This design was run with modified .lib files in place of the original ASAP7 PDK's. Gate delays, capacitances and power were changed (see the excerpt below), so these are not the results of the original ASAP7. The PDK's .lef, .gds and wire RC files are unchanged.

--- src/rtl/div_pkg.sv ---
// Shared types and constants for the multiply-add dividend reconstructor.
// Optional DIV_CHECK_EN flags inconsistent (R >= D) division triples.
package div_pkg;
    localparam int OPW       = 4;
    localparam int RESW      = 8;
    localparam int CNTW      = $clog2(OPW);
    localparam logic [RESW-1:0] DIV0_CODE = 8'hFF;
    localparam logic [7:0]      UIO_OE    = 8'b1110_0000;

    localparam int UIO_START = 4;
    localparam int UIO_BUSY  = 5;
    localparam int UIO_DONE  = 6;
    localparam int UIO_ERR   = 7;

    typedef enum logic [1:0] {
        ST_IDLE,
        ST_MUL,
        ST_ADD,
        ST_DONE
    } state_e;
endpackage

--- src/rtl/mul4_shift_add.sv ---
// Serial 4x4 shift-add multiplier: one partial product per enabled step.
module mul4_shift_add
    import div_pkg::*;
(
    input  logic            clk,
    input  logic            rst,
    input  logic            en,
    input  logic            clear,
    input  logic            step,
    input  logic [OPW-1:0]  q,
    input  logic [OPW-1:0]  d,
    output logic [RESW-1:0] acc,
    output logic [CNTW-1:0] cnt,
    output logic            last
);
    logic [RESW-1:0] acc_q, acc_d;
    logic [CNTW-1:0] cnt_q, cnt_d;

    always_comb begin
        acc_d = acc_q;
        cnt_d = cnt_q;
        if (clear) begin
            acc_d = '0;
            cnt_d = '0;
        end else if (step) begin
            if (d[cnt_q])
                acc_d = acc_q + (RESW'(q) << cnt_q);
            cnt_d = cnt_q + 1'b1;
        end
    end

    always_ff @(posedge clk) begin
        if (rst) begin
            acc_q <= '0;
            cnt_q <= '0;
        end else if (en) begin
            acc_q <= acc_d;
            cnt_q <= cnt_d;
        end
    end

    assign acc  = acc_q;
    assign cnt  = cnt_q;
    assign last = (cnt_q == CNTW'(OPW - 1));
endmodule

--- src/rtl/tt_um_div_reconstruct.sv ---
// Rebuilds a dividend as Q*D + R over five cycles (4 multiply steps + add).
// Define DIV_CHECK_EN to raise err when the latched triple has R >= D.
module tt_um_div_reconstruct
    import div_pkg::*;
(
    input  logic       clk,
    input  logic       rst,
    input  logic       ena,
    input  logic [7:0] ui_in,
    input  logic [7:0] uio_in,
    output logic [7:0] uo_out,
    output logic [7:0] uio_out,
    output logic [7:0] uio_oe
);
    state_e state_q, state_d;

    logic [OPW-1:0]  q_q, d_q, r_q;
    logic [RESW-1:0] res_q, res_d;
    logic [RESW-1:0] acc;
    logic [CNTW-1:0] cnt;
    logic            last;
    logic            start;
    logic            busy, done, err, clear, step, load;
    logic            unused_uio;

    assign start      = uio_in[UIO_START];
    assign unused_uio = &{1'b0, uio_in[7:5], cnt};

    always_ff @(posedge clk) begin
        if (rst)
            state_q <= ST_IDLE;
        else if (ena)
            state_q <= state_d;
    end

    always_comb begin
        state_d = state_q;
        case (state_q)
            ST_IDLE: if (start) state_d = ST_MUL;
            ST_MUL:  if (last)  state_d = ST_ADD;
            ST_ADD:             state_d = ST_DONE;
            ST_DONE:            state_d = ST_IDLE;
            default:            state_d = ST_IDLE;
        endcase
    end

    always_comb begin
        busy  = (state_q != ST_IDLE);
        done  = (state_q == ST_DONE);
        clear = (state_q == ST_IDLE) && start;
        step  = (state_q == ST_MUL);
        load  = (state_q == ST_ADD);
    end

    always_ff @(posedge clk) begin
        if (rst) begin
            q_q <= '0;
            d_q <= '0;
            r_q <= '0;
        end else if (ena && clear) begin
            q_q <= ui_in[7:4];
            d_q <= ui_in[3:0];
            r_q <= uio_in[3:0];
        end
    end

    mul4_shift_add u_mul (
        .clk   (clk),
        .rst   (rst),
        .en    (ena),
        .clear (clear),
        .step  (step),
        .q     (q_q),
        .d     (d_q),
        .acc   (acc),
        .cnt   (cnt),
        .last  (last)
    );

    // A zero divisor reports the divider's div-by-zero code instead of Q*0+R.
    always_comb begin
        res_d = res_q;
        if (load)
            res_d = (d_q == '0) ? DIV0_CODE : acc + RESW'(r_q);
    end

    always_ff @(posedge clk) begin
        if (rst)
            res_q <= '0;
        else if (ena)
            res_q <= res_d;
    end

`ifdef DIV_CHECK_EN
    logic err_q, err_d;

    always_comb begin
        err_d = err_q;
        if (load)
            err_d = (d_q != '0) && (r_q >= d_q);
    end

    always_ff @(posedge clk) begin
        if (rst)
            err_q <= 1'b0;
        else if (ena)
            err_q <= err_d;
    end

    assign err = err_q;
`else
    assign err = 1'b0;
`endif

    always_comb begin
        uio_out            = '0;
        uio_out[UIO_BUSY]  = busy;
        uio_out[UIO_DONE]  = done;
        uio_out[UIO_ERR]   = err;
    end

    assign uo_out = res_q;
    assign uio_oe = UIO_OE;
endmodule

--- config.mk ---
export PLATFORM = asap7
export DESIGN_NAME = tt_um_div_reconstruct
export DESIGN_NICKNAME = d
export VERILOG_FILES = /design/src/rtl/div_pkg.sv /design/src/rtl/mul4_shift_add.sv /design/src/rtl/tt_um_div_reconstruct.sv
export SDC_FILE = /design/constraint.sdc
export NUM_CORES = 1
export LEC_CHECK = 0
export ABC_AREA = 0
export BUFFER_PORTS_ARGS = -buffer_cell BUFx2_ASAP7_75t_R
export CORE_MARGIN = 2
export CORE_UTILIZATION = 25
export CORNER = WC
export DETAILED_ROUTE_END_ITERATION = 6
export HOLD_SLACK_MARGIN = 12.0
export MAX_ROUTING_LAYER = M5
export PLACE_DENSITY = 0.55
export SYNTH_ARGS = -nofsm -noshare
export SYNTH_HDL_FRONTEND = slang
export SYNTH_SLANG_ARGS = --single-unit
export WC_NLDM_LIB_FILES = /design/modified/asap7sc7p5t_AO_RVT_SS_nldm_211120.lib /design/modified/asap7sc7p5t_INVBUF_RVT_SS_nldm_220122.lib /design/modified/asap7sc7p5t_OA_RVT_SS_nldm_211120.lib /design/modified/asap7sc7p5t_SIMPLE_RVT_SS_nldm_211120.lib /design/modified/asap7sc7p5t_SEQ_RVT_SS_nldm_220123.lib
--- constraint.sdc ---
# times in ps, capacitances in fF
create_clock -name clk -period 1621 [get_ports clk]
set_clock_uncertainty 15 [all_clocks]
set_input_delay 162.1 -clock clk [delete_from_list [all_inputs] [get_ports clk]]
set_output_delay 162.1 -clock clk [all_outputs]
set_load 3 [all_outputs]
--- asap7_excerpts/config.mk ---
# Some lines of asap7/config.mk
# The design's config.mk overrides what is set with ?=.
export DONT_USE_CELLS          = *x1p*_ASAP7* *xp*_ASAP7*
export DONT_USE_CELLS          += SDF* ICG*
export IO_PLACER_H             ?= M4
export IO_PLACER_V             ?= M5
export PLACE_DENSITY ?= 0.60
export MIN_ROUTING_LAYER       ?= M2
export MIN_CLK_ROUTING_LAYER   ?= M4
export MAX_ROUTING_LAYER       ?= M7
--- asap7_excerpts/tech.lef ---
# Some lines of asap7/lef/asap7_tech_1x_201209.lef
LAYER M2
  TYPE ROUTING ;
  DIRECTION HORIZONTAL ;
  WIDTH 0.018 ;
  PITCH 0.045 0.036 ;
END M2
LAYER M3
  TYPE ROUTING ;
  DIRECTION VERTICAL ;
  PITCH 0.036 ;
  WIDTH 0.018 ;
END M3
LAYER M4
  TYPE ROUTING ;
  DIRECTION HORIZONTAL ;
  PITCH 0.048 ;
  WIDTH 0.024 ;
END M4
LAYER M5
  TYPE ROUTING ;
  DIRECTION VERTICAL ;
  PITCH 0.048 ;
  WIDTH 0.024 ;
END M5
LAYER M6
  TYPE ROUTING ;
  DIRECTION HORIZONTAL ;
  PITCH 0.064 ;
  WIDTH 0.032 ;
END M6
LAYER M7
  TYPE ROUTING ;
  DIRECTION VERTICAL ;
  PITCH 0.064 ;
  WIDTH 0.032 ;
  TYPE ROUTING ;
  DIRECTION VERTICAL ;
END M7
# Some lines of asap7/lef/asap7sc7p5t_28_R_1x_220121a.lef
SITE asap7sc7p5t
  CLASS CORE ;
  SIZE 0.054 BY 0.270 ;
END asap7sc7p5t
--- asap7_excerpts/setRC.tcl ---
# Some lines of asap7/setRC.tcl
# kohm/um and fF/um, for estimates until the routed wires are extracted.
set_layer_rc -layer M2 -resistance 4.62311E-02 -capacitance 1.84542E-01
set_layer_rc -layer M3 -resistance 3.63251E-02 -capacitance 1.53955E-01
set_layer_rc -layer M4 -resistance 2.03083E-02 -capacitance 1.89434E-01
set_layer_rc -layer M5 -resistance 1.93005E-02 -capacitance 1.71593E-01
set_layer_rc -layer M6 -resistance 1.18619E-02 -capacitance 1.76146E-01
set_layer_rc -layer M7 -resistance 1.25311E-02 -capacitance 1.47030E-01
set_wire_rc -signal -resistance 3.23151E-02 -capacitance 1.73323E-01
set_wire_rc -clock -resistance 5.13971E-02 -capacitance 1.44549E-01
--- asap7_excerpts/modified/cells.lib ---
/* Modified .lib (not the original ASAP7 values) */
/* An excerpt, not the whole library; the values are the modified ones that the flow read. It holds,
   for a selection of cell families, the type with the most total area after synthesis of run 1.
   Some cells of the worst setup path after layout of run 1 are included. Delay tables are given for
   some arcs of that path, cut to the rows and columns near its slews and loads. Where several
   tables fit an arc's edges, the slowest sets its delay; tables that set no delay on this path are
   left out. Further tables are examples, with their first few index points only. Units and nominal
   conditions, the same in each file, are given once. Everything else is left out. */
/* /design/modified/asap7sc7p5t_AO_RVT_SS_nldm_211120.lib (modified) */
library (asap7sc7p5t_AO_RVT_SS_nldm_211120) {
  delay_model : table_lookup;
  capacitive_load_unit (1,ff);
  leakage_power_unit : "1pW";
  time_unit : "1ps";
  voltage_unit : "1V";
  input_threshold_pct_fall : 50;
  input_threshold_pct_rise : 50;
  nom_voltage : 0.63;
  output_threshold_pct_fall : 50;
  output_threshold_pct_rise : 50;
  slew_lower_threshold_pct_fall : 10;
  slew_lower_threshold_pct_rise : 10;
  slew_upper_threshold_pct_fall : 90;
  slew_upper_threshold_pct_rise : 90;
  lu_table_template (delay_template_7x7_x1) {
    variable_1 : input_net_transition;
    variable_2 : total_output_net_capacitance;
  }
  cell (AO211x2_ASAP7_75t_R) {
    area : 0.23328;
    leakage_power () {
      value : 3770.68;
    }
    pin (Y) {
      direction : output;
      function : "(A1 * A2) + (B) + (C)";
    }
    pin (A1) {
      direction : input;
      capacitance : 0.590481;
      rise_capacitance : 0.584137;
      fall_capacitance : 0.590481;
    }
    pin (A2) {
      direction : input;
      capacitance : 0.555785;
      rise_capacitance : 0.552628;
      fall_capacitance : 0.555785;
    }
    pin (B) {
      direction : input;
      capacitance : 0.537601;
      rise_capacitance : 0.531659;
      fall_capacitance : 0.537601;
    }
    pin (C) {
      direction : input;
      capacitance : 0.56541;
      rise_capacitance : 0.56541;
      fall_capacitance : 0.563963;
    }
  }
  cell (AO31x2_ASAP7_75t_R) {
    area : 0.23328;
    pin (Y) {
      direction : output;
      function : "(A1 * A2 * A3) + (B)";
      timing () {
        related_pin : "A2";
        timing_sense : positive_unate;
        timing_type : combinational;
        cell_rise (delay_template_7x7_x1) {
          index_1 ("40, 80, 160");
          index_2 ("1.44, 2.88");
          values ( \
            "59.1689, 67.953", \
            "70.7048, 79.824", \
            "88.0545, 97.425" \
          );
        }
      }
    }
    pin (A1) {
      direction : input;
      capacitance : 0.717395;
      rise_capacitance : 0.711361;
      fall_capacitance : 0.717395;
    }
    pin (A2) {
      direction : input;
      capacitance : 0.666548;
      rise_capacitance : 0.666548;
      fall_capacitance : 0.664906;
    }
    pin (A3) {
      direction : input;
      capacitance : 0.660017;
      rise_capacitance : 0.660017;
      fall_capacitance : 0.65678;
    }
    pin (B) {
      direction : input;
      capacitance : 0.601454;
      rise_capacitance : 0.601454;
      fall_capacitance : 0.60116;
    }
  }
}
/* /design/modified/asap7sc7p5t_INVBUF_RVT_SS_nldm_220122.lib (modified) */
library (asap7sc7p5t_INVBUF_RVT_SS_nldm_211120) {
  lu_table_template (delay_template_7x7_x1) {
    variable_1 : input_net_transition;
    variable_2 : total_output_net_capacitance;
  }
  power_lut_template (power_template_7x7_x1) {
    variable_1 : input_transition_time;
    variable_2 : total_output_net_capacitance;
  }
  cell (BUFx2_ASAP7_75t_R) {
    area : 0.0729;
    leakage_power () {
      value : 3130.59;
    }
    pin (Y) {
      direction : output;
      function : "A";
      timing () {
        related_pin : "A";
        timing_sense : positive_unate;
        timing_type : combinational;
        cell_fall (delay_template_7x7_x1) {
          index_1 ("80, 160");
          index_2 ("5.76, 11.52");
          values ( \
            "85.4161, 104.809", \
            "105.99, 125.882" \
          );
        }
      }
      internal_power () {
        related_pin : "A";
        rise_power (power_template_7x7_x1) {
          index_1 ("5, 10");
          index_2 ("1.44, 2.88");
          values ( \
            "0.105439, 0.110242", \
            "0.103982, 0.108623" \
          );
        }
      }
    }
    pin (A) {
      direction : input;
      capacitance : 0.521695;
      rise_capacitance : 0.521695;
      fall_capacitance : 0.521566;
    }
  }
  cell (INVx1_ASAP7_75t_R) {
    area : 0.04374;
    leakage_power () {
      value : 806.16;
    }
    pin (Y) {
      direction : output;
      function : "!A";
      timing () {
        related_pin : "A";
        timing_sense : negative_unate;
        timing_type : combinational;
        cell_fall (delay_template_7x7_x1) {
          index_1 ("40, 80");
          index_2 ("0.72, 1.44, 2.88");
          values ( \
            "19.5796, 25.6515, 34.7974", \
            "26.4048, 35.1578, 47.9903" \
          );
        }
      }
    }
    pin (A) {
      direction : input;
      capacitance : 0.561403;
      rise_capacitance : 0.561403;
      fall_capacitance : 0.560769;
    }
  }
}
/* /design/modified/asap7sc7p5t_OA_RVT_SS_nldm_211120.lib (modified) */
library (asap7sc7p5t_OA_RVT_SS_nldm_211120) {
  lu_table_template (delay_template_7x7_x1) {
    variable_1 : input_net_transition;
    variable_2 : total_output_net_capacitance;
  }
  power_lut_template (power_template_7x7_x1) {
    variable_1 : input_transition_time;
    variable_2 : total_output_net_capacitance;
  }
  cell (OA211x2_ASAP7_75t_R) {
    area : 0.11664;
    leakage_power () {
      value : 3187.5;
    }
    pin (Y) {
      direction : output;
      function : "(A1 * B * C) + (A2 * B * C)";
      internal_power () {
        related_pin : "C";
        when : "(!A1 * A2 * B)";
        rise_power (power_template_7x7_x1) {
          index_1 ("5, 10, 20");
          index_2 ("1.44, 2.88");
          values ( \
            "0.115363, 0.118386", \
            "0.114821, 0.117853", \
            "0.113866, 0.117138" \
          );
        }
      }
    }
    pin (A1) {
      direction : input;
      capacitance : 0.330338;
      rise_capacitance : 0.328539;
      fall_capacitance : 0.330338;
    }
    pin (A2) {
      direction : input;
      capacitance : 0.351424;
      rise_capacitance : 0.351424;
      fall_capacitance : 0.351096;
    }
    pin (B) {
      direction : input;
      capacitance : 0.266408;
      rise_capacitance : 0.266408;
      fall_capacitance : 0.262753;
    }
    pin (C) {
      direction : input;
      capacitance : 0.273864;
      rise_capacitance : 0.273864;
      fall_capacitance : 0.268836;
    }
  }
  cell (OAI22x1_ASAP7_75t_R) {
    area : 0.1458;
    pin (Y) {
      direction : output;
      function : "(!A1 * !A2) + (!B1 * !B2)";
      timing () {
        related_pin : "B2";
        timing_sense : negative_unate;
        timing_type : combinational;
        when : "(A1 * A2 * !B1)";
        cell_rise (delay_template_7x7_x1) {
          index_1 ("10, 20, 40");
          index_2 ("0.72, 1.44, 2.88");
          values ( \
            "32.4724, 40.4904, 56.3495", \
            "37.6048, 45.504, 61.5422", \
            "47.6864, 56.6183, 72.5006" \
          );
        }
      }
    }
    pin (A1) {
      direction : input;
      capacitance : 0.720052;
      rise_capacitance : 0.714304;
      fall_capacitance : 0.720052;
    }
    pin (A2) {
      direction : input;
      capacitance : 0.821097;
      rise_capacitance : 0.821097;
      fall_capacitance : 0.819629;
    }
    pin (B1) {
      direction : input;
      capacitance : 0.657127;
      rise_capacitance : 0.657127;
      fall_capacitance : 0.655296;
    }
    pin (B2) {
      direction : input;
      capacitance : 0.758083;
      rise_capacitance : 0.758083;
      fall_capacitance : 0.750024;
    }
  }
}
/* /design/modified/asap7sc7p5t_SIMPLE_RVT_SS_nldm_211120.lib (modified) */
library (asap7sc7p5t_SIMPLE_RVT_SS_nldm_211120) {
  lu_table_template (delay_template_7x7_x1) {
    variable_1 : input_net_transition;
    variable_2 : total_output_net_capacitance;
  }
  cell (AND2x2_ASAP7_75t_R) {
    area : 0.08748;
    leakage_power () {
      value : 2574.64;
    }
    pin (Y) {
      direction : output;
      function : "(A * B)";
      timing () {
        related_pin : "A";
        timing_sense : positive_unate;
        timing_type : combinational;
        cell_rise (delay_template_7x7_x1) {
          index_1 ("5, 10, 20");
          index_2 ("1.44, 2.88, 5.76");
          values ( \
            "26.0651, 31.2914, 40.4966", \
            "27.3786, 32.6023, 41.8139", \
            "29.7915, 34.999, 44.2077" \
          );
        }
      }
    }
    pin (A) {
      direction : input;
      capacitance : 0.384847;
      rise_capacitance : 0.384847;
      fall_capacitance : 0.375952;
    }
    pin (B) {
      direction : input;
      capacitance : 0.421734;
      rise_capacitance : 0.421304;
      fall_capacitance : 0.421734;
    }
  }
  cell (FAx1_ASAP7_75t_R) {
    area : 0.20412;
    leakage_power () {
      value : 5805.62;
    }
    pin (CON) {
      direction : output;
      function : "(!A * !B) + (!A * !CI) + (!B * !CI)";
      timing () {
        related_pin : "B";
        timing_sense : negative_unate;
        timing_type : combinational;
        when : "(!A * CI)";
        cell_rise (delay_template_7x7_x1) {
          index_1 ("20, 40, 80");
          index_2 ("0.72, 1.44");
          values ( \
            "33.8602, 43.0488", \
            "39.618, 48.8012", \
            "50.3804, 60.8897" \
          );
        }
      }
    }
    pin (SN) {
      direction : output;
      function : "(A * B * !CI) + (A * !B * CI) + (!A * B * CI) + (!A * !B * !CI)";
    }
    pin (A) {
      direction : input;
      capacitance : 1.34514;
      rise_capacitance : 1.34514;
      fall_capacitance : 1.3425;
    }
    pin (B) {
      direction : input;
      capacitance : 1.47182;
      rise_capacitance : 1.471;
      fall_capacitance : 1.47182;
    }
    pin (CI) {
      direction : input;
      capacitance : 1.11688;
      rise_capacitance : 1.1132;
      fall_capacitance : 1.11688;
    }
  }
  cell (NAND2x1_ASAP7_75t_R) {
    area : 0.08748;
    leakage_power () {
      value : 1172.88;
    }
    pin (Y) {
      direction : output;
      function : "(!A) + (!B)";
      timing () {
        related_pin : "A";
        timing_sense : negative_unate;
        timing_type : combinational;
        cell_rise (delay_template_7x7_x1) {
          index_1 ("5, 10");
          index_2 ("0.72, 1.44, 2.88");
          values ( \
            "25.6635, 33.8011, 49.7333", \
            "28.4825, 36.6899, 52.6883" \
          );
        }
      }
    }
    pin (A) {
      direction : input;
      capacitance : 0.702923;
      rise_capacitance : 0.702923;
      fall_capacitance : 0.678239;
    }
    pin (B) {
      direction : input;
      capacitance : 0.702577;
      rise_capacitance : 0.702508;
      fall_capacitance : 0.702577;
    }
  }
  cell (NOR2x1_ASAP7_75t_R) {
    area : 0.08748;
    leakage_power () {
      value : 2055.85;
    }
    pin (Y) {
      direction : output;
      function : "(!A * !B)";
      timing () {
        related_pin : "A";
        timing_sense : negative_unate;
        timing_type : combinational;
        cell_rise (delay_template_7x7_x1) {
          index_1 ("5, 10, 20");
          index_2 ("0.72, 1.44, 2.88");
          values ( \
            "19.8015, 26.4046, 39.4668", \
            "22.1191, 28.7712, 41.887", \
            "26.1311, 32.833, 46.0286" \
          );
        }
      }
    }
    pin (A) {
      direction : input;
      capacitance : 0.629937;
      rise_capacitance : 0.611772;
      fall_capacitance : 0.629937;
    }
    pin (B) {
      direction : input;
      capacitance : 0.640288;
      rise_capacitance : 0.640288;
      fall_capacitance : 0.639134;
    }
  }
  cell (OR3x1_ASAP7_75t_R) {
    area : 0.08748;
    leakage_power () {
      value : 2139.1;
    }
    pin (Y) {
      direction : output;
      function : "(A) + (B) + (C)";
      timing () {
        related_pin : "A";
        timing_sense : positive_unate;
        timing_type : combinational;
        cell_rise (delay_template_7x7_x1) {
          index_1 ("5, 10");
          index_2 ("0.72, 1.44");
          values ( \
            "25.2185, 31.6073", \
            "27.5048, 33.9249" \
          );
        }
      }
    }
    pin (A) {
      direction : input;
      capacitance : 0.46131;
      rise_capacitance : 0.46131;
      fall_capacitance : 0.460689;
    }
    pin (B) {
      direction : input;
      capacitance : 0.429159;
      rise_capacitance : 0.42362;
      fall_capacitance : 0.429159;
    }
    pin (C) {
      direction : input;
      capacitance : 0.429596;
      rise_capacitance : 0.422092;
      fall_capacitance : 0.429596;
    }
  }
  cell (TIEHIx1_ASAP7_75t_R) {
    area : 0.04374;
    leakage_power () {
      value : 1.72664;
    }
    pin (H) {
      direction : output;
      function : "1";
    }
  }
  cell (XNOR2x2_ASAP7_75t_R) {
    area : 0.16038;
    leakage_power () {
      value : 6822.32;
    }
    pin (Y) {
      direction : output;
      function : "(A * B) + (!A * !B)";
      timing () {
        related_pin : "A";
        timing_sense : positive_unate;
        timing_type : combinational;
        when : "B";
        cell_rise (delay_template_7x7_x1) {
          index_1 ("5, 10, 20");
          index_2 ("1.44, 2.88");
          values ( \
            "38.0266, 45.0444", \
            "39.6047, 46.625", \
            "42.7151, 49.7225" \
          );
        }
      }
    }
    pin (A) {
      direction : input;
      capacitance : 0.631534;
      rise_capacitance : 0.630964;
      fall_capacitance : 0.631534;
    }
    pin (B) {
      direction : input;
      capacitance : 0.601154;
      rise_capacitance : 0.601154;
      fall_capacitance : 0.541554;
    }
  }
}
/* /design/modified/asap7sc7p5t_SEQ_RVT_SS_nldm_220123.lib (modified) */
library (asap7sc7p5t_SEQ_RVT_SS_nldm_220123) {
  lu_table_template (delay_template_7x7) {
    variable_1 : input_net_transition;
    variable_2 : total_output_net_capacitance;
  }
  power_lut_template (passive_power_template_7x1) {
    variable_1 : input_transition_time;
  }
  cell (DFFHQNx1_ASAP7_75t_R) {
    area : 0.2916;
    leakage_power () {
      value : 3966.78;
    }
    pin (QN) {
      direction : output;
      function : "IQN";
      timing () {
        related_pin : "CLK";
        timing_sense : non_unate;
        timing_type : rising_edge;
        cell_fall (delay_template_7x7) {
          index_1 ("40, 80");
          index_2 ("1.44, 2.88, 5.76");
          values ( \
            "155.741, 178.508, 211.666", \
            "174.238, 196.996, 230.15" \
          );
        }
      }
    }
    pin (CLK) {
      direction : input;
      capacitance : 0.442172;
      rise_capacitance : 0.442101;
      fall_capacitance : 0.442172;
      internal_power () {
        when : "(!D * !QN)";
        fall_power (passive_power_template_7x1) {
          index_1 ("5, 10");
          values ( \
            "0.252729, 0.251551" \
          );
        }
      }
    }
    pin (D) {
      direction : input;
      capacitance : 0.519479;
      rise_capacitance : 0.519479;
      fall_capacitance : 0.51347;
    }
    ff (IQN,IQNN) {
      clocked_on : "CLK";
      next_state : "!D";
    }
  }
}
Results with the modified .lib:
* Use of the excerpt's cells after synthesis of run 1 *
instances and area
  cell type                      number  area (µm²)
  DFFHQNx1                       32      9.331
  BUFx2                          41      2.989
  OA211x2                        17      1.983
  NAND2x1                        21      1.837
  AO211x2                        7       1.633
  INVx1                          30      1.312
  OR3x1                          13      1.137
  XNOR2x2                        6       0.962
  AND2x2                         10      0.875
  NOR2x1                         10      0.875
  AO31x2                         3       0.700
  FAx1                           3       0.612
  OAI22x1                        3       0.437
  TIEHIx1                        1       0.044
  types not in the excerpt (30)  84      10.410
  total                          281     35.138

* Slew, load and delay along the final worst setup path of run 1 *
With extracted wires. A load is pins plus wire; the timer also models wire resistance, so a delay can differ from the table's value at that load.

launch
  kind = flip-flop to flip-flop
  clock arrival at the launching flip-flop = 106.9 ps

arcs
  cell type  pins       edge in and out  wire delay to the input (ps)  input transition (ps)  fanout  output load (fF)  arc delay (ps)  output arrival (ps)
  DFFHQNx1   CLK to QN  rise to fall     0.0                           41.4                   5       2.80              177.8           284.8
  BUFx2      A to Y     fall to fall     0.2                           94.6                   13      8.32              96.9            381.9
  OA211x2    B to Y     fall to fall     2.1                           70.6                   1       1.54              131.1           515.0
  FAx1       B to CON   fall to rise     0.1                           42.1                   2       1.13              45.4            560.5
  INVx1      A to Y     rise to fall     0.1                           68.2                   3       1.71              34.5            595.1
  AO32x1     B1 to Y    fall to fall     0.1                           37.1                   1       0.87              80.0            675.2
  OAI22x1    B2 to Y    fall to rise     0.1                           31.3                   3       2.59              64.4            739.7
  AO31x2     A2 to Y    rise to rise     0.4                           116.4                  4       2.88              87.6            827.7
  OA21x2     A1 to Y    rise to rise     0.4                           46.3                   1       0.72              69.2            897.3
  OA31x2     A2 to Y    rise to rise     0.1                           25.1                   1       0.58              68.2            965.5

at the end point
  data arrival time = 965.6 ps
  required time = 1680.0 ps
  slack = 714.5 ps

Results with the modified .lib:
==> results of run 1 <==
[metrics by stage]
stage               instance area [um2]  total power [mW]
floorplan                          35.7            0.0172
global route                       37.6            0.0323
CTS                                37.6            0.0312
global placement                   36.5            0.0171
finish                             37.6            0.0311
detailed placement                 36.5            0.0171
[critical path, delay by kind of cell (launching register included)]
family	cells	cell delay (ps)
buf+inv	2	131
compound gates	6	501
fa+ha+maj	1	45
flops	1	178
[power breakdown]
part           leakage, nW  switching, mW  internal [mW]
clock                 33.3        0.00670        0.00769
sequential             105       0.000689         0.0107
combinational          508        0.00275        0.00197
total                  646         0.0101         0.0203
[worst paths after layout]
check | start | depth (start not counted) | to
worst max-delay path | u_mul.cnt[1] | 9 | u_mul.acc[6]
worst min-delay path | rst | 2 | state_q[1]
worst max register to register | u_mul.cnt[1] | 9 | u_mul.acc[6]
worst min register to register | uo_out[5] | 1 | uo_out[5]
[cell families (layout without fill, tap and decap cells)]
logic type | count (synthesis) | after routing
and+or+nand+nor | 80 | 80
other | 2 | 14
adders and majority gates | 5 | 5
DFF | 32 | 32
AOI/OAI and AO/OA | 75 | 75
xor gates and xnor gates | 9 | 9
buffers and inverters | 78 | 67
[layout by cell type, fill, tap and decap left out, types with 6 or more instances in the layout]
cell,Yosys,final
INVx1,30,30
OA211x2,17,17
NOR2x1,10,10
AND2x2,10,10
AO221x1,8,8
AO211x2,7,7
OR3x1,13,13
TIELOx1,1,11
AO21x1,6,6
AND3x1,8,8
XNOR2x2,6,6
OA21x2,9,9
BUFx2,41,27
NAND2x1,21,21
DFFHQNx1,32,32
[final cells by class]
| type | instances | area, um2 |
|---|---|---|
| multi-input cells | 169 | 20.6 |
| inverters | 32 | 1.44 |
| flip-flops and latches | 32 | 9.33 |
| repair buffers | 27 | 1.97 |
| fillers | 629 | 99.1 |
| clock buffers | 8 | 1.09 |
| tie cells | 14 | 0.612 |
| well taps | 86 | 2.51 |
[per-layer routing]
metal  vias up  routed length, um  global-route usage, %
M5           0                 26                  0.968
M4          27                 37                   1.16
M7           -                  0                      -
M6           0                  0                      -
M1         937                  -                      -
M2        1258                276                   6.93
M3          92                306                   6.19
[flip-flops by register name, indices dropped and copies added (netlist names)]
signal,cells
d_q,4
u_mul.cnt,2
r_q,4
state_q,2
u_mul.acc,8
q_q,4
uo_out,8
[synth_stat cells (3+ instances only)]
master | n | area share (%)
AND5x1 | 3 | 1.0
XNOR2x2 | 6 | 2.7
XOR2x2 | 3 | 1.4
INVx1 | 30 | 3.7
AO31x2 | 3 | 2.0
OR3x1 | 13 | 3.2
BUFx6f | 3 | 1.2
FAx1 | 3 | 1.7
AO32x1 | 3 | 1.0
OAI21x1 | 4 | 1.3
AND2x2 | 10 | 2.5
BUFx2 | 41 | 8.5
AO221x1 | 8 | 3.3
AND4x1 | 3 | 0.87
AO211x2 | 7 | 4.6
AND3x1 | 8 | 2.0
OA211x2 | 17 | 5.6
OA21x2 | 9 | 2.6
NOR2x1 | 10 | 2.5
NAND2x1 | 21 | 5.2
OR2x2 | 5 | 1.2
DFFHQNx1 | 32 | 27
OAI22x1 | 3 | 1.2
AO21x1 | 6 | 1.5
AOI221x1 | 5 | 2.9
==> impl_metrics.yaml, run 1 <==
clocking:
  root_buffer: "BUFx4"
  cts.sinks: 32
  cts_setup_buffers: 0
  cts.clk_slew.worst_paths_ps: 41
  ctsHtreeMaxLevel: 2
  cts_hold_buf: 0
  post_cts_resized: 0
  cts_buffer_depth: 2
  cts_tree: "built"
  cts_buffers: 5
  clock_latency_ps: 109
routing:
  vias_per_cell: 6.29
  wl_per_cell_um: 1.76
  drtIter0Drc: 49
  num_vias: 2314
  drc: 0
  totalWireLength_um: 646
  drt-pass1-iter-count: 3
  final_antenna_net_count: 0
synthesis:
  ys_seq_area_share_pct: 26.6
  synth_comb_area_leader: "compound AO/OA/AOI/OAI gates"
  avgSynthCellArea_um2: 0.125
  ys_async_sr_fraction_pct: 0
  yosysWarnings: 1
  synth_ff_type: "DFFHQNx1"
  yosysUniqueCellTypes: 44
  synthesis.area_um2: 35.1
  synthCells: 281
  synthAdderAreaFrac_pct: 2.49
  synth-xor-area-share_pct: 4.11
  synth_compound_area_share_pct: 31.0
  yosys.area_share.simple_pct: 21.2
  ys_ff_latch: 32
worst_setup_path:
  max_stage_delay_ps: 178
  endpoint_kind: "register"
  start_kind: "register"
  cp_max_fo: 13
  reg2reg_slack_ps: 714
  cp.required_ps: 1680
  critical_path_class: "register to register"
  cp_slowest_cell: "DFFHQNx1"
  arrival_ps: 966
  path_cells: "BUFx2 -> OA211x2 -> FAx1 -> INVx1 -> AO32x1 -> OAI22x1 -> AO31x2 -> OA21x2 -> OA31x2"
timing:
  worstMarginPinSlew_ps: 221
  max_freq_ghz: 1.10
  whs_ps: 96.7
  rsz0062_at_grt: "no"
  setup_tns_ps: 0
  setup_slack_ps: 714
  hold_violations: 0
  timing.final.crit_share_pct: 55.9
  timing.final.crit_period_ps: 907
  slew-limit-headroom_pct: 31.1
  finalSetupViolations: 0
  final_max_slew_viol_count: 0
global_route:
  first_global_vias: 2127
  grt_pass1_wl_mm: 1.03
  grt_use_total_pct: 4.09
  grt-ovfl-total: 0
  grt_max_degree: 33
placed_design:
  placed_cells: 360
  gp_congestion: 0.562
  dp_hpwl_um: 491
  io_buffers: 25
  preCtsSetupSlack_ps: 721
floorplan:
  fp.dieW_um: 15.9
  die-area_um2: 251
  rows: 43
  fp.dieH_um: 15.9
  io_pins: 43
  initial_core_util_pct: 25.7
  coreArea_um2: 137
finish:
  layout-drive-gt1-share_pct: 38.3
  diodes: 0
  fin_nets: 303
  finalNonFillerCells: 368
  area_delta_synth_final_pct: 7.01
  utilization_pct: 27.5
pwr:
  power.density_nw_per_um2: 827
  peakVddDrop_uv: 272
  p_leak_nw: 646
hold_path:
  hp-class: "primary input to register"
run:
  maxCapViolCount: 0
outcome:
  status: "finished, final reports clean"
No activity file was read; power rests on OpenSTA's default activity.
==> run 2, diff against run 1 <==
Settings changed: PLACE_DENSITY 0.55 to 0.56.
Clock period 1621 ps to 760 ps, I/O delays scaled along.
Results with the modified .lib:
==> run 2 against run 1 <==
Worst hold slack lost 86 ps. The flow now finishes with violations (negative setup slack). Critical path depth is 1 higher. Critical endpoint unchanged. Wire length rose by 7.3%. Non-clock buffer count up 36. Clock-buffer cell count unchanged. First-iteration DRC count is 20% lower. Cell count up 9.8%.
==> impl_metrics.yaml, run 2 (same netlist as run 1, synthesis figures left out) <==
outcome:
  status: "finished with violations"
  violations: "negative setup slack"
pwr:
  p_leak_nw: 755
  p_total_uw: 66.4
  peakVddDrop_uv: 521
  power.density_nw_per_um2: 1640
  power_frac_seq_pct: 36.1
  p_int_uw: 44.0
  power_frac_clock_pct: 45.8
  p_sw_uw: 21.7
  comb_power_share_pct: 18.1
  swShare_pct: 32.6
finish:
  layout-drive-gt1-share_pct: 45.3
  layout_commonest_cell: "BUFx2"
  final_area_um2: 40.4
  fin_nets: 339
  final_cell_mix: "BUFx2 (53), DFFHQNx1 (32), INVx1 (30)"
  num-fill-cells: 608
  diodes: 0
  utilization_pct: 29.6
  area_delta_synth_final_pct: 15.1
hold_path:
  hp-class: "primary input to register"
  hold_start: "rst"
  min_delay_path_depth: 2
  min_to: "state_q[1]"
placed_design:
  placed_cell_area_um2: 38.3
  io_buffers: 25
  gp_congestion: 0.594
  dp_hpwl_um: 527
  preCtsSetupSlack_ps: -42.6
global_route:
  grt-ovfl-total: 0
  grt_pass1_wl_mm: 1.08
  first_global_vias: 2300
  grt_max_degree: 33
  grt_use_total_pct: 4.34
timing:
  rsz0062_at_grt: "yes"
  hold_violations: 0
  final_max_slew_viol_count: 0
  timing.final.crit_period_ps: 798
  timing.final.crit_share_pct: 105
  max_freq_ghz: 1.25
  finalSetupViolations: 4
  slew-limit-headroom_pct: 33.7
  setup_slack_ps: -37.5
  whs_ps: 10.9
  worstMarginPinSlew_ps: 212
worst_setup_path:
  cp.required_ps: 819
  start_kind: "register"
  critPathTopFamily: "compound AO/OA/AOI/OAI gates"
  reg2reg_slack_ps: -38
  timing.rr.start: "u_mul.cnt[0]"
  cp_slowest_cell: "DFFHQNx1"
  max_stage_delay_ps: 160
  cp_num_buf_inv: 2
  endpoint_kind: "register"
  rr_endpoint: "u_mul.acc[6]"
  critical_path_class: "register to register"
  r2r_cells: 10
  path_cells: "INVx2 -> NAND2x1 -> OA211x2 -> FAx1 -> INVx1 -> AO32x1 -> OAI22x1 -> OA221x2 -> OA21x2 -> OA31x2"
  arrival_ps: 856
  cp_max_fo: 5
run:
  maxCapViolCount: 0
routing:
  wl_m4_um: 49
  vias_per_cell: 6.14
  drt-pass1-iter-count: 4
  wl_m2_um: 286
  num_vias: 2481
  route.m3.wl_um: 329
  totalWireLength_um: 693
  wl_per_cell_um: 1.72
  final_antenna_net_count: 0
  drc: 0
  drtIter0Drc: 39
floorplan:
  initial_core_util_pct: 25.7
  io_pins: 43
  rows: 43
  die-area_um2: 251
  fp.dieW_um: 15.9
  fp.dieH_um: 15.9
  coreArea_um2: 137
clocking:
  cts.clk_slew.worst_paths_ps: 42
  ctsHtreeMaxLevel: 2
  root_buffer: "BUFx4"
  clock_latency_ps: 108
  cts_tree: "built"
  cts.sinks: 32
  cts_buffer_depth: 2
  cts_buffers: 5
-- run 2: per-layer routing --
metal	track usage [%]	up-vias	part of all wire [%]
M4	1.48	23	7.1
M1	-	1009	-
M5	1.08	0	3.9
M7	-	-	0
M2	7.02	1356	41
M3	6.61	93	47
M6	-	0	0
-- run 2: timing repair --
| item | in CTS | in global routing |
|---|---|---|
| pin swaps | 6 | 18 |
| hold endpoints to repair | 1 | 0 |
| setup buffers | 3 | 8 |
| hold buffers | 1 | 0 |
| endpoints found under the setup margin | 2 | 5 |
| gates resized for setup | 0 | 6 |
| gates cloned | 0 | 1 |
-- run 2: layout make-up --
| type | instances | area [um2] | area share, % |
|---|---|---|---|
| inverter | 32 | 1.44 | 3.57 |
| clock buffer | 8 | 1.09 | 2.70 |
| tie | 14 | 0.612 | 1.51 |
| timing repair buffer | 63 | 4.80 | 11.9 |
| tap | 86 | 2.51 | 6.20 |
| multi-input combinational | 169 | 20.6 | 51.1 |
| sequential | 32 | 9.33 | 23.1 |
-- run 2: stage by stage --
stage	cells	TNS [ps]
final	404	-129
after global routing	404	-229
after CTS	396	-81.5
after detailed placement	384	-79.7
after global placement	384	-65.3
after floorplan	293	-229
-- run 2: worst max path at each step --
stage | to | from | slack [ps] | cells past startpoint
floorplan | u_mul.acc[6] | u_mul.cnt[1] | -140 | 10
global placement | u_mul.acc[6] | u_mul.cnt[1] | -35 | 8
detailed placement | u_mul.acc[6] | u_mul.cnt[1] | -43 | 8
CTS | u_mul.acc[6] | u_mul.cnt[0] | -42 | 10
global route | u_mul.acc[6] | u_mul.cnt[0] | -67 | 10
finish | u_mul.acc[6] | u_mul.cnt[0] | -38 | 10
-- run 2: power groups by stage --
stage	logic (mW)	clock network, mW	registers [mW]
2_1_floorplan	0.0110	0	0.0251
3_3_place_gp	0.0115	0	0.0249
3_5_place_dp	0.0116	0	0.0249
4_1_cts	0.0118	0.0309	0.0240
5_1_grt	0.0128	0.0321	0.0241
6_report	0.0120	0.0304	0.0240
-- run 2: worst register-to-register path, delay by kind of cell (launching register included) --
| kind | cells | stage delay (ps) |
|---|---|---|
| AND/OR/NAND/NOR | 1 | 26 |
| buffers and inverters | 2 | 63 |
| AO/OA/AOI/OAI | 6 | 457 |
| adder cells (fa/ha/maj) | 1 | 42 |
| flip-flops | 1 | 160 |
==> run 3, diff against run 2 <==
Settings changed: CORE_MARGIN 2 to default, REMOVE_ABC_BUFFERS from default to 1.
Results with the modified .lib:
==> run 3 against run 2 <==
The run still ends with negative setup slack unresolved. Clock-buffer cell count fell by 1. Sequential share of layout area rose by 0.69 points. Global-route usage rose by 0.78 points. Core utilization fell by 0.98 points. Worst setup slack improved by 0.68 ps. Register-to-register slack barely moved. Combinational power barely moved. Design area fell by 2.9%. Worst hold slack improved by 8.0 ps. Sequential power barely moved. Fmax barely moved. Wire length fell by 9.4%.
==> impl_metrics.yaml, run 3 (same netlist as run 1, synthesis figures left out) <==
finish:
  area_delta_synth_final_pct: 11.7
  final_cell_mix: "BUFx2 (44), DFFHQNx1 (32), INVx1 (30)"
  layout-drive-gt1-share_pct: 42.8
  fin_nets: 325
  utilization_pct: 28.6
  diodes: 0
  final_area_um2: 39.3
  layout_commonest_cell: "BUFx2"
timing:
  final_max_slew_viol_count: 0
  setup_tns_ps: -54.9
  hold_violations: 0
  slew-limit-headroom_pct: 38.4
  whs_ps: 18.9
  max_freq_ghz: 1.25
  worstMarginPinSlew_ps: 197
  timing.final.crit_share_pct: 105
  rsz0062_at_grt: "yes"
  timing.final.crit_period_ps: 797
  setup_slack_ps: -36.8
  finalSetupViolations: 2
clocking:
  root_buffer: "BUFx4"
  cts_tree: "built"
  cts_buffers: 5
  cts.clk_slew.worst_paths_ps: 45
  cts_buffer_depth: 2
  cts.sinks: 32
  clock_latency_ps: 109
  ctsHtreeMaxLevel: 2
routing:
  drt-pass1-iter-count: 3
  final_antenna_net_count: 0
  drc: 0
  totalWireLength_um: 628
  vias_per_cell: 6.11
  num_vias: 2381
  drtIter0Drc: 40
  wl_per_cell_um: 1.61
worst_setup_path:
  cp.required_ps: 819
  critical_path_class: "register to register"
  critPathTopFamily: "compound AO/OA/AOI/OAI gates"
  reg2reg_slack_ps: -37
  startpoint: "u_mul.cnt[0]"
  crit_end: "u_mul.acc[6]"
  r2r_cells: 10
  arrival_ps: 856
  max_stage_delay_ps: 162
  path_cells: "INVx2 -> NAND2x1 -> OA211x2 -> FAx1 -> INVx1 -> AO32x1 -> OAI22x1 -> OA221x2 -> OA21x2 -> OA31x2"
  timing.rr.start: "u_mul.cnt[0]"
  cp_num_buf_inv: 2
  cp_slowest_cell: "DFFHQNx1"
  cp_max_fo: 4
  path_depth: 10
  rr_endpoint: "u_mul.acc[6]"
  start_kind: "register"
  endpoint_kind: "register"
floorplan:
  initial_core_util_pct: 25.6
  coreArea_um2: 137
  die-area_um2: 192
  rows: 43
  fp.dieH_um: 13.9
  io_pins: 43
  fp.dieW_um: 13.9
placed_design:
  dp_hpwl_um: 487
  gp_congestion: 0.587
  placed_cell_area_um2: 37.9
  io_buffers: 25
outcome:
  status: "finished with violations"
  violations: "negative setup slack"
global_route:
  grt-ovfl-total: 0
  first_global_vias: 2194
  grt_use_total_pct: 5.12
  grt_pass1_wl_mm: 1.00
  grt_max_degree: 33
pwr:
  power.density_nw_per_um2: 1650
  p_leak_nw: 711
  peakVddDrop_uv: 507
run:
  maxCapViolCount: 0
hold_path:
  hp-class: "primary input to register"
run 3: cell types whose count changed in the layout (fill, tap and decap cells not counted), sizes merged:
cell  change
BUF      -15
INV       +1
run 3: layer usage:
layer,global-route usage (%),up-vias,wire [um]
M1,-,981,-
M2,9.95,1257,292
M3,6.77,122,267
M4,1.56,21,53
M5,1.03,0,15
M6,-,0,0
M7,-,-,0
run 3: worst reg2reg max path, delay by kind of cell, from the launching register on:
family / cells / stage delay (ps)
and+or+nand+nor: 1 / 26
adders and majority gates: 1 / 44
DFF: 1 / 162
AOI/OAI and AO/OA: 6 / 455
buffers and inverters: 2 / 60
run 3: metrics by stage:
stage	instances	setup WS [ps]	total power, mW
final	390	-36.8	0.0646
after global routing	390	-58.2	0.0675
after CTS	389	-36.4	0.0651
after detailed placement	378	-33.9	0.0364
after global placement	378	-29.0	0.0363
after floorplan	247	-145	0.0333
run 3: how the worst min path moves through the flow:
stage / cells past startpoint / startpoint / endpoint / slack, ps
final: 2 / ui_in[3] / d_q[3] / 19
after global routing: 2 / ui_in[0] / d_q[0] / 13
after CTS: 2 / ui_in[3] / d_q[3] / 16
after detailed placement: 2 / rst / state_q[1] / 139
after floorplan: 1 / rst / state_q[1] / 46
after global placement: 3 / ena / state_q[1] / 139
run 3: report_power, final:
part | internal (mW) | total (mW) | switching (mW)
clock network | 0.0142 | 0.0289 | 0.0146
registers | 0.0227 | 0.0239 | 0.00109
logic | 0.00472 | 0.0117 | 0.00645
total | 0.0417 | 0.0646 | 0.0222
run 3: layout make-up:
type / count / area (um2)
sequential: 32 / 9.33
clock inverter: 1 / 0.102
fill: 650 / 98.0
tap: 86 / 2.51
multi-input combinational: 169 / 20.6
inverter: 32 / 1.44
tie: 14 / 0.612
timing repair buffer: 49 / 3.70
clock buffer: 7 / 0.919
run 3: what timing repair did:
action                                 4_1_cts  5_1_grt
pin swaps                                    4        2
setup buffers                                1        1
hold buffers                                 2        0
endpoints found under the hold margin        1        0
setup endpoints to repair                    2        4
gates resized for setup                      0        1
